--- src/rtl/pwm_cfg_sched.sv ---
`default_nettype none
// ============================================================================
// Module   : pwm_cfg_sched
// Purpose  : Round-robin scheduler that shares a single PWM configuration bus
//            (d/sel, one write per cycle) among N requesters. Each grant runs
//            as an atomic burst: cmp write, top write, optional counter
//            restart, then a one-cycle ack. A burst can optionally wait for
//            the PWM period boundary before its first write.
// Ports    : clk, rst          - clock, synchronous active-high reset
//            req[N]            - per-requester request, held until ack
//            cmp_in/top_in     - per-requester values, slice i at [i*W +: W]
//            restart[N]        - zero the PWM counter after the top write
//            sync_en           - align burst to pwm_cnt == pwm_top
//            pwm_cnt/pwm_top   - PWM monitor inputs
//            pwm_d/pwm_sel     - PWM config bus (sel 0 idle,1 cmp,2 top,3 cnt)
//            ack[N]            - one-hot one-cycle completion pulse
//            busy, grant_id    - burst in progress and its owner
// Revision : 1.0 - initial release
// ============================================================================
module pwm_cfg_sched #(
  parameter int N = 4,
  parameter int W = 16
) (
  input  logic                 clk,
  input  logic                 rst,
  input  logic [N-1:0]         req,
  input  logic [N*W-1:0]       cmp_in,
  input  logic [N*W-1:0]       top_in,
  input  logic [N-1:0]         restart,
  input  logic                 sync_en,
  input  logic [W-1:0]         pwm_cnt,
  input  logic [W-1:0]         pwm_top,
  output logic [W-1:0]         pwm_d,
  output logic [1:0]           pwm_sel,
  output logic [N-1:0]         ack,
  output logic                 busy,
  output logic [$clog2(N)-1:0] grant_id
);

  localparam int            IW      = $clog2(N);
  localparam logic [IW-1:0] PTR_RST = IW'(N - 1);

  typedef enum logic [2:0] {
    S_IDLE      = 3'd0,
    S_WAIT_SYNC = 3'd1,
    S_WR_CMP    = 3'd2,
    S_WR_TOP    = 3'd3,
    S_WR_CNT    = 3'd4,
    S_ACK       = 3'd5
  } state_t;

  state_t          state_q, state_d;
  logic [IW-1:0]   ptr_q, ptr_d;
  logic [IW-1:0]   gid_q, gid_d;
  logic [W-1:0]    cmp_q, cmp_d;
  logic [W-1:0]    top_q, top_d;
  logic            restart_q, restart_d;

  logic [1:0]      sel_q, sel_d;
  logic [W-1:0]    data_q, data_d;
  logic [N-1:0]    ack_q, ack_d;
  logic            busy_q, busy_d;

  logic            win_found;
  logic [IW-1:0]   win_idx;
  logic [IW-1:0]   cand;

  // Round-robin search starting one past the last winner; the last
  // candidate examined is ptr itself, so a lone requester can win again.
  always_comb begin
    win_found = 1'b0;
    win_idx   = '0;
    cand      = '0;
    for (int k = 1; k <= N; k++) begin
      cand = IW'((int'(ptr_q) + k) % N);
      if (!win_found && req[cand]) begin
        win_found = 1'b1;
        win_idx   = cand;
      end
    end
  end

  // Next-state logic. Request data is captured only at grant so later
  // changes on the requester inputs cannot disturb a burst in flight.
  always_comb begin
    state_d   = state_q;
    ptr_d     = ptr_q;
    gid_d     = gid_q;
    cmp_d     = cmp_q;
    top_d     = top_q;
    restart_d = restart_q;

    unique case (state_q)
      S_IDLE: begin
        if (win_found) begin
          ptr_d     = win_idx;
          gid_d     = win_idx;
          cmp_d     = cmp_in[win_idx*W +: W];
          top_d     = top_in[win_idx*W +: W];
          restart_d = restart[win_idx];
          state_d   = sync_en ? S_WAIT_SYNC : S_WR_CMP;
        end
      end
      S_WAIT_SYNC: begin
        if ((pwm_cnt == pwm_top) || !sync_en) begin
          state_d = S_WR_CMP;
        end
      end
      // cmp always precedes top so a shrinking period never meets a stale,
      // larger compare value.
      S_WR_CMP: state_d = S_WR_TOP;
      S_WR_TOP: state_d = restart_q ? S_WR_CNT : S_ACK;
      S_WR_CNT: state_d = S_ACK;
      S_ACK:    state_d = S_IDLE;
      default:  state_d = S_IDLE;
    endcase
  end

  // Outputs are decoded from the next state and registered, so they line up
  // with the state register and carry no combinational path from inputs.
  always_comb begin
    sel_d  = 2'd0;
    data_d = '0;
    ack_d  = '0;
    busy_d = (state_d != S_IDLE);
    unique case (state_d)
      S_WR_CMP: begin
        sel_d  = 2'd1;
        data_d = cmp_d;
      end
      S_WR_TOP: begin
        sel_d  = 2'd2;
        data_d = top_d;
      end
      S_WR_CNT: begin
        sel_d  = 2'd3;
        data_d = '0;
      end
      S_ACK: begin
        ack_d[gid_d] = 1'b1;
      end
      default: begin
        sel_d  = 2'd0;
      end
    endcase
  end

  always_ff @(posedge clk) begin
    if (rst) begin
      state_q   <= S_IDLE;
      ptr_q     <= PTR_RST;
      gid_q     <= '0;
      cmp_q     <= '0;
      top_q     <= '0;
      restart_q <= 1'b0;
      sel_q     <= 2'd0;
      data_q    <= '0;
      ack_q     <= '0;
      busy_q    <= 1'b0;
    end else begin
      state_q   <= state_d;
      ptr_q     <= ptr_d;
      gid_q     <= gid_d;
      cmp_q     <= cmp_d;
      top_q     <= top_d;
      restart_q <= restart_d;
      sel_q     <= sel_d;
      data_q    <= data_d;
      ack_q     <= ack_d;
      busy_q    <= busy_d;
    end
  end

  assign pwm_sel  = sel_q;
  assign pwm_d    = data_q;
  assign ack      = ack_q;
  assign busy     = busy_q;
  assign grant_id = gid_q;

endmodule
`default_nettype wire

--- config.mk ---
export PLATFORM = asap7
export DESIGN_NAME = pwm_cfg_sched
export DESIGN_NICKNAME = d
export VERILOG_FILES = /design/src/rtl/pwm_cfg_sched.sv
export SDC_FILE = /design/constraint.sdc
export NUM_CORES = 1
export LEC_CHECK = 0
export ABC_CLOCK_PERIOD_IN_PS = 543
export BUFFER_PORTS_ARGS = -buffer_cell BUFx2_ASAP7_75t_R
export CORE_MARGIN = 1
export CORE_UTILIZATION = 40
export CORNER = WC
export DETAILED_ROUTE_END_ITERATION = 10
export PLACE_DENSITY = 0.75
export SYNTH_ARGS = -nofsm -noshare
export SYNTH_HDL_FRONTEND = slang
export SYNTH_SLANG_ARGS = --single-unit
--- constraint.sdc ---
# times in ps, capacitances in fF
create_clock -name clk -period 543 [get_ports clk]
set_clock_uncertainty 20 [all_clocks]
set_input_delay 27.15 -clock clk [delete_from_list [all_inputs] [get_ports clk]]
set_output_delay 27.15 -clock clk [all_outputs]
set_load 2 [all_outputs]
==> flow_summary_export.csv, run 1 <==
group,metric,value,unit
sta,fin_setup_tns,0,ps
pwr,p_total,397.8,µW
worst_setup_path,r2r_start,"ptr_q[1]",
worst_setup_path,startpoint_type,"register",
sta,worst_pin_slew,237.7,ps
min_path,hold_path_end,"top_q[11]",
die,start_util,0.4116,
global_routing,grt_pass1_vias,5215,
pwr,ir_worst_vdd,1573,µV
cts,clock_latency,89,ps
pwr,p_leak,0.9056,µW
cells_and_area,drive_gt1_frac,0.6009,
drt,drt-initial-drc-count,160,
global_routing,grt_pass1_wl,2.359,mm
drt,finalWirelength,1.504,mm
cts,h-tree-depth,3,
flow_run,drv_cap,0,
sta,finalHoldViolCount,0,
placed_design,post-dp-hpwl,1.169,mm
die,die_h,14.19,µm
global_routing,grt_max_degree,54,
min_path,min_from,"top_in[59]",
die,num_rows,44,
worst_setup_path,end_kind,"register",
drt,vias_per_cell,6.640,
synthesis,yosysSeqAreaShare,0.3092,
sta,drv_slew,0,
worst_setup_path,crit_chain,"INVx1 > AO21x1 > AOI221x1 > BUFx5 > AND2x2 > OA21x2 > AO221x1 > AO32x1",
cells_and_area,antenna_cells,0,
worst_setup_path,critPathRequiredTime,607,ps
worst_setup_path,critPathMaxStageDelay,109,ps
sta,fmax,1967,MHz
synthesis,syn_inst,516,
cts,clk_path_buf_depth,2,
sta,finalSetupViolCount,0,
worst_setup_path,rrSetupSlack,35,ps
cts,clock_tree.root_cell,"BUFx4",
min_path,min_path_cells,4,
sta,relSlewSlack,0.2571,
die,ios,196,
worst_setup_path,reg2regPathDepth,8,
drt,wl_m2,497,µm
synthesis,ys_ff_latch,63,
cts,numCtsBuffers,9,
placed_design,numPortBuffers,195,
cells_and_area,final_area,75.16,µm²
placed_design,post_dp_cell_area,73.00,µm²
drt,vias,5126,
drt,post_drt_wl_per_cell,1.948,µm
die,core,144.3,µm²
pwr,p_per_area,5292,nW/µm²
cts,cts_resized,0,
run_status,outcome,"finished clean",
synthesis,syn_nets,687,
drt,drc_errors,0,
worst_setup_path,timing.rr.end,"pwm_d[2]",
cts,ctsHoldBuffers,4,
die,die_x,14.19,µm
cts,cts_setup_buffers,0,
synthesis,syn_avg_cell_area,0.1151,µm²
global_routing,grt.total_usage,0.09214,
drt,m3_length,708,µm
drt,first_pass_iters,4,
sta,period_share,0.9360,
cells_and_area,layout_commonest_cell,"BUFx2",
cells_and_area,area_growth,26.50,%
cells_and_area,final_nets,850,
global_routing,grt_overflow,0,
placed_design,gp_congestion,0.5622,
min_path,hold_path.class,"in -> reg",
worst_setup_path,critPathArrivalTime,573,ps
die,fp.dieArea,201.3,µm²
sta,rsz0062_at_grt,"false",
worst_setup_path,slowest_stage,"DFFHQNx1",
drt,m4WireLength,153,µm
cts,cts.sinks,63,
cells_and_area,final_cell_mix,"BUFx2, AND2x2, INVx1",
drt,ant_nets,0,
sta,post-route-min-period,508.3,ps
synthesis,synth.cell_area,59.41,µm²
cts,path_clk_slew,32,ps
synthesis,synth_cell_types,28,
cts,cts_tree,"done",
worst_setup_path,cp_max_fo,42,
worst_setup_path,critPathKind,"reg -> reg",
synthesis,yosys_warnings,1,
## final cells by class
cell class / count / area [µm²]
well taps: 88 / 2.566
inverters: 79 / 3.470
flip-flops and latches: 63 / 18.37
clock inverters: 1 / 0.07290
clock buffers: 15 / 1.793
repair buffers: 211 / 15.70
fillers: 785 / 69.18
multi-input cells: 315 / 33.18
## worst max-delay path by stage
stage,to,cells after the start,startpoint,slack (ps)
global placement,pwm_d[5],8,ptr_q[1],46
global route,pwm_d[2],8,ptr_q[1],18
CTS,pwm_d[5],8,ptr_q[1],38
detailed placement,pwm_d[5],8,ptr_q[1],43
floorplan,top_q[2],10,ptr_q[1],30
finish,pwm_d[2],8,ptr_q[1],35
## state kept, by name, summed over array words and instances (netlist names)
name / count
ptr_q: 2
cmp_q: 16
top_q: 16
ack: 4
pwm_sel: 2
state_q: 3
restart_q: 1
pwm_d: 16
grant_id: 2
busy: 1
## worst max-delay path: cells and delay by family (launching register included)
kind | cells | cell delay, ps
flip-flops | 1 | 109
AND/OR/NAND/NOR | 1 | 51
AO/OA/AOI/OAI | 5 | 205
buffers and inverters | 2 | 103
## stage by stage
| stage | hold slack [ps] | util | setup slack, ps | std cells |
|---|---|---|---|---|
| after global routing | 4.896 | 0.5207 | 17.94 | 772 |
| after floorplan | 49.00 | - | 29.88 | 516 |
| after CTS | 5.485 | 0.5207 | 37.78 | 772 |
| after global placement | 56.91 | 0.5058 | 45.53 | 752 |
| final | 6.569 | 0.5207 | 34.74 | 772 |
| after detailed placement | 57.09 | 0.5058 | 42.74 | 752 |
## per-layer routing
layer  global-route usage  vias up  part of all wire
M1                      -     2041                 -
M2                 0.1773     2590              0.33
M3                 0.1887      363              0.47
M4                0.03047      132              0.10
M5                0.05396        0             0.096
M6                      0        0                 0
M7                      0        -                 0
## cells by family after synthesis
family / count (synthesis) / share of synthesized area
AOI/OAI and AO/OA: 153 / 0.2987
and+or+nand+nor: 148 / 0.2218
buffers and inverters: 138 / 0.1325
DFF: 63 / 0.3092
xor gates and xnor gates: 14 / 0.03779
## cells in the mapped netlist (all sizes together)
| cell | n | area, µm² |
|---|---|---|
| AND2 | 118 | 10.38 |
| INV | 79 | 3.455 |
| DFFHQN | 63 | 18.37 |
| BUF | 59 | 4.418 |
| AO21 | 37 | 3.237 |
| AO221 | 28 | 4.082 |
| OA21 | 28 | 2.858 |
| AO32 | 21 | 2.449 |
| OA211 | 17 | 1.983 |
| XOR2 | 14 | 2.245 |
| NAND2 | 12 | 1.050 |
| AOI211 | 7 | 1.225 |
| OAI21 | 7 | 0.8165 |
| AOI21 | 5 | 0.5832 |
| OR3 | 4 | 0.3499 |
| OR4 | 4 | 0.4082 |
| AND3 | 3 | 0.2624 |
| OR2 | 3 | 0.2624 |
| NOR2 | 2 | 0.2333 |
| AND5 | 1 | 0.1166 |
| AO222 | 1 | 0.1750 |
| AO22 | 1 | 0.1312 |
| AOI221 | 1 | 0.2041 |
| OR5 | 1 | 0.1166 |
## power breakdown
| group | internal (µW) | switching [µW] |
|---|---|---|
| combinational | 90.7 | 77.7 |
| clock | 47.3 | 37.7 |
| sequential | 138 | 5.79 |
Power figures use the tool's default switching activity.
==> inputs of run 2 (changes only) <==
- CTS_BUF_LIST: unset -> BUFx8_ASAP7_75t_R
- PLACE_DENSITY: 0.75 -> unset
- PLACE_DENSITY_LB_ADDON: unset -> 0.08
- SLEW_MARGIN: unset -> 5
==> run 2 against run 1 <==
Count of clock-buffer cells in the layout down 4. Setup slack worse by 4.7 ps. Fmax down 0.91%. Die area unchanged. Utilization about the same. Critical path depth unchanged. Sequential share of layout area about the same. Worst hold slack worse by 0.81 ps. Combinational power about the same. Clock power up 9.9%. Critical endpoint is now pwm_d[0]. Largest cell class unchanged. Highest routed layer unchanged.
==> flow_summary_export.csv, run 2 (synthesis results as in run 1) <==
group,metric,value,unit
run_status,outcome,"finished clean",
cts,clock_latency,74,ps
cts,clock_tree.root_cell,"BUFx8",
global_routing,grt_overflow,0,
worst_setup_path,r2r_start,"ptr_q[1]",
die,num_rows,44,
cells_and_area,final_cell_mix,"BUFx2, AND2x2, INVx1",
worst_setup_path,cp_top_family,"compound AO/OA/AOI/OAI gates",
cells_and_area,area_growth,26.60,%
drt,first_pass_iters,4,
cts,clk_path_buf_depth,2,
cts,cts.sinks,63,
drt,finalWirelength,1.497,mm
die,core,144.3,µm²
drt,vias,4978,
pwr,ir_worst_vdd,1583,µV
drt,drt-initial-drc-count,134,
sta,worst_pin_slew,247.6,ps
worst_setup_path,rrSetupSlack,30,ps
worst_setup_path,startpoint_type,"register",
cts,cts_setup_buffers,0,
cells_and_area,layout_commonest_cell,"BUFx2",
global_routing,grt_pass1_wl,2.325,mm
worst_setup_path,end_kind,"register",
cells_and_area,antenna_cells,0,
die,fp.dieArea,201.3,µm²
cts,path_clk_slew,21,ps
cts,numCtsBuffers,9,
sta,finalWorstSetupSlack,30.06,ps
worst_setup_path,cp-endpoint,"pwm_d[0]",
sta,relSlewSlack,0.2264,
die,ios,196,
cts,cts_tree,"done",
global_routing,grt.total_usage,0.09264,
worst_setup_path,worstSetupPathDepth,8,
cts,h-tree-depth,3,
global_routing,grt_max_degree,54,
pwr,p_leak,0.9079,µW
drt,post_drt_wl_per_cell,1.947,µm
worst_setup_path,crit_path_frequent_cell,"AND2x2",
worst_setup_path,critPathRequiredTime,589,ps
sta,finalHoldViolCount,0,
sta,fin_setup_tns,0,ps
die,die_x,14.19,µm
sta,whs,5.764,ps
drt,m4WireLength,165,µm
worst_setup_path,timing.rr.end,"pwm_d[0]",
min_path,hold_path.class,"in -> reg",
worst_setup_path,slowest_stage,"DFFHQNx1",
worst_setup_path,cp_max_fo,34,
worst_setup_path,critPathMaxStageDelay,106,ps
sta,rsz0062_at_grt,"false",
placed_design,post-dp-hpwl,1.121,mm
global_routing,grt_pass1_vias,5029,
pwr,p_per_area,5378,nW/µm²
drt,m3_length,656,µm
cells_and_area,final_nets,847,
sta,fmax,1950,MHz
worst_setup_path,reg2regPathDepth,8,
drt,drc_errors,0,
sta,finalSetupViolCount,0,
worst_setup_path,critPathKind,"reg -> reg",
drt,ant_nets,0,
drt,vias_per_cell,6.473,
worst_setup_path,worst-path-buf-inv,1,
drt,wl_m2,547,µm
cells_and_area,drive_gt1_frac,0.5977,
placed_design,gp_congestion,0.5627,
worst_setup_path,crit_path_start,"ptr_q[1]",
flow_run,drv_cap,0,
sta,period_share,0.9446,
die,start_util,0.4116,
die,die_h,14.19,µm
worst_setup_path,critPathArrivalTime,559,ps
pwr,p_total,404.5,µW
worst_setup_path,crit_chain,"AND2x2 > AO21x1 > AO221x2 > BUFx6f > AND2x2 > OA21x2 > AO221x1 > AO32x1",
placed_design,numPortBuffers,195,
placed_design,dpl_worst_slack,38.42,ps
sta,post-route-min-period,512.9,ps
cells_and_area,finalCoreUtilization,0.5211,
sta,drv_slew,0,
cells_and_area,nFillCells,824,
==> run 2: cell count changes in the layout (fill, tap and decap cells not counted), moves of 2 or more <==
cell and change:
BUFx4 -9, BUFx2 -5, BUFx8 +11, BUFx5 -2, INVx2 +4, BUFx10 -3
BUFx3 +2
==> run 2: cell type report <==
type | instances | area, µm² | share of cell area
multi-input cells | 315 | 33.18 | 0.4412
flip-flops and latches | 63 | 18.37 | 0.2442
repair buffers | 208 | 15.43 | 0.2051
inverters | 79 | 3.470 | 0.04613
well taps | 88 | 2.566 | 0.03412
clock buffers | 11 | 1.925 | 0.02559
clock inverters | 5 | 0.2770 | 0.003683
==> run 2: metrics by stage <==
stage / instances / cell area, µm²
after floorplan: 516 / 59.41
after global placement: 751 / 72.87
after detailed placement: 751 / 72.87
after CTS: 769 / 75.22
after global routing: 769 / 75.22
final: 769 / 75.22
==> run 2: worst min-delay path: cells and delay by family <==
family	cells	cell delay (ps)
buffers and inverters	1	22
AOI/OAI and AO/OA	3	70
==> run 2: repair_timing <==
item / 4_1_cts / 5_1_grt
hold buffers: 2 / 0
gates resized for setup: 0 / 0
hold endpoints to repair: 5 / 0
==> run 2: how the worst min path moves through the flow <==
stage	startpoint	end	slack, ps	cells after the start
after floorplan	rst	state_q[2]	49	2
final	sync_en	state_q[1]	6	4
after detailed placement	rst	pwm_sel[1]	60	2
after global routing	sync_en	pwm_sel[0]	4	4
after CTS	sync_en	state_q[1]	3	4
after global placement	rst	state_q[1]	59	2
==> run 2: per-layer routing <==
layer	GRT usage	up-vias	part of all wire
M7	0	-	0
M6	0	0	0
M5	0.05522	0	0.085
M4	0.03949	108	0.11
M3	0.1700	308	0.44
M2	0.1926	2527	0.37
M1	-	2035	-
==> run 2: where the power goes <==
group,internal [µW],switching [µW]
Combinational,89.7,76.1
Sequential,138,6.09
Clock,55.2,38.2
==> inputs of run 3 (changes only) <==
- CORE_UTILIZATION: 40 -> 45
- SLEW_MARGIN: 5 -> 20
==> run 3 against run 2 <==
Worst hold slack worse by 4.6 ps. Register-to-register slack worse by 9 ps. Non-clock buffer count up 4. Utilization up 6.1 points. Clock power down 2.5%. Sequential cell count unchanged. Cell area up 0.47%. Critical path depth unchanged. Combinational power about the same. First-iteration DRC count down 28%. Wire length down 3.3%. Count of clock-buffer cells in the layout unchanged. Critical path type unchanged. Largest cell class unchanged.
==> flow_summary_export.csv, run 3 (synthesis results as in run 1) <==
group,metric,value,unit
drt,vias_per_cell,6.471,
die,num_rows,42,
sta,drv_slew,0,
cts,clock_tree.root_cell,"BUFx8",
pwr,p_per_area,5340,nW/µm²
cells_and_area,final_area,75.57,µm²
sta,period_share,0.9613,
cts,numCtsBuffers,9,
placed_design,post_dp_cell_area,73.02,µm²
cts,cts_tree,"done",
sta,finalHoldViolCount,0,
sta,rsz0062_at_grt,"false",
cells_and_area,antenna_cells,0,
cells_and_area,layout_commonest_cell,"BUFx2",
sta,post-route-min-period,522.0,ps
sta,relSlewSlack,0.4256,
drt,drc_errors,0,
sta,fmax,1916,MHz
cts,clock_latency,74,ps
global_routing,grt_pass1_vias,5103,
sta,finalSetupViolCount,0,
cells_and_area,drive_gt1_frac,0.5974,
drt,drt-initial-drc-count,96,
drt,vias,4963,
worst_setup_path,critPathKind,"reg -> reg",
cells_and_area,final_cell_mix,"BUFx2, AND2x2, INVx1",
global_routing,grt_pass1_wl,2.288,mm
worst_setup_path,slowest_stage,"DFFHQNx1",
sta,fin_setup_tns,0,ps
worst_setup_path,critPathArrivalTime,569,ps
drt,finalWirelength,1.447,mm
cts,cts_resized,0,
drt,ant_nets,0,
cts,clk_path_buf_depth,2,
worst_setup_path,end_kind,"register",
placed_design,numPortBuffers,195,
die,ios,196,
pwr,ir_worst_vdd,1971,µV
worst_setup_path,cp_max_fo,39,
cells_and_area,final_nets,851,
die,core,129.8,µm²
run_status,outcome,"finished clean",
die,start_util,0.4577,
worst_setup_path,startpoint_type,"register",
flow_run,drv_cap,0,
placed_design,gp_congestion,0.5570,
drt,post_drt_wl_per_cell,1.887,µm
sta,worst_pin_slew,183.8,ps
global_routing,grt.total_usage,0.09895,
cts,cts.sinks,63,
drt,first_pass_iters,3,
pwr,p_leak,0.9171,µW
worst_setup_path,critPathMaxStageDelay,105,ps
cts,path_clk_slew,19,ps
placed_design,post-dp-hpwl,1.120,mm
cells_and_area,area_growth,27.19,%
die,die_x,13.49,µm
pwr,p_total,403.6,µW
cts,h-tree-depth,3,
worst_setup_path,critPathRequiredTime,590,ps
die,die_h,13.49,µm
worst_setup_path,crit_chain,"AND2x2 > AO21x1 > AO221x2 > BUFx6f > BUFx2 > AO21x1 > AO221x1 > AO32x1",
cts,cts_setup_buffers,0,
global_routing,grt_overflow,0,
global_routing,grt_max_degree,54,
worst_setup_path,crit_path_frequent_cell,"AO21x1",
die,fp.dieArea,182.0,µm²
min_path,hold_path.class,"in -> reg",
## run 3: cell count changes in the layout (fill, tap and decap cells not counted)
cell	previous run	this run
BUFx2	202	205
INVx2	5	2
BUFx10	0	2
BUFx3	3	1
BUFx6f	3	4
INVx1	79	80
## run 3: timing repair
item	CTS	global route
hold endpoints to repair	5	0
hold buffers	1	0
setup endpoints to repair	0	0
## run 3: path summary, 6_finish.rpt
check / slack [ps] / to / depth (start not counted) / startpoint
hold reg to reg: 81 / pwm_d[9] / 2 / top_q[9]
setup reg to reg: 21 / pwm_d[2] / 8 / ptr_q[1]
hold / removal: 1 / state_q[1] / 3 / rst
setup / recovery: 21 / pwm_d[2] / 8 / ptr_q[1]
## run 3: where the power goes
| part | switching (µW) | internal, µW | total [µW] |
|---|---|---|---|
| Combinational | 76.2 | 91.1 | 168 |
| Sequential | 5.83 | 138 | 144 |
| Clock | 36.7 | 54.4 | 91.1 |
| Total | 119 | 284 | 404 |
## run 3: routing by layer
metal | routed length (µm) | track usage | vias to the layer above | share of wire
M2 | 520 | 0.2010 | 2482 | 0.36
M1 | - | - | 2041 | -
M3 | 637 | 0.1817 | 327 | 0.44
M4 | 163 | 0.05365 | 113 | 0.11
M5 | 124 | 0.05379 | 0 | 0.086
M6 | 0 | 0 | 0 | 0
M7 | 0 | 0 | - | 0
## run 3: through the flow
step / worst slack, ps / utilization / hold slack (ps) / instances
2_1_floorplan: 29.88 / - / 49.00 / 516
3_3_place_gp: 36.19 / 0.5624 / 58.62 / 750
3_5_place_dp: 27.91 / 0.5624 / 59.54 / 750
4_1_cts: 25.63 / 0.5790 / 0.04236 / 765
5_1_grt: 5.437 / 0.5821 / 2.760 / 767
6_report: 21.01 / 0.5821 / 1.197 / 767
## run 3: final cells by class
class,instances,area [µm²]
Multi-Input combinational cell,315,33.18
Clock inverter,3,0.1458
Tap cell,84,2.449
Timing Repair Buffer,212,16.02
Fill cell,747,54.25
Clock buffer,11,1.925
Sequential cell,63,18.37
Inverter,79,3.470
## run 3: critical path, delay by kind of cell (launching register included)
kind,cells,cell delay (ps)
AO/OA/AOI/OAI,5,230
buffers and inverters,2,102
flip-flops,1,105
AND/OR/NAND/NOR,1,49
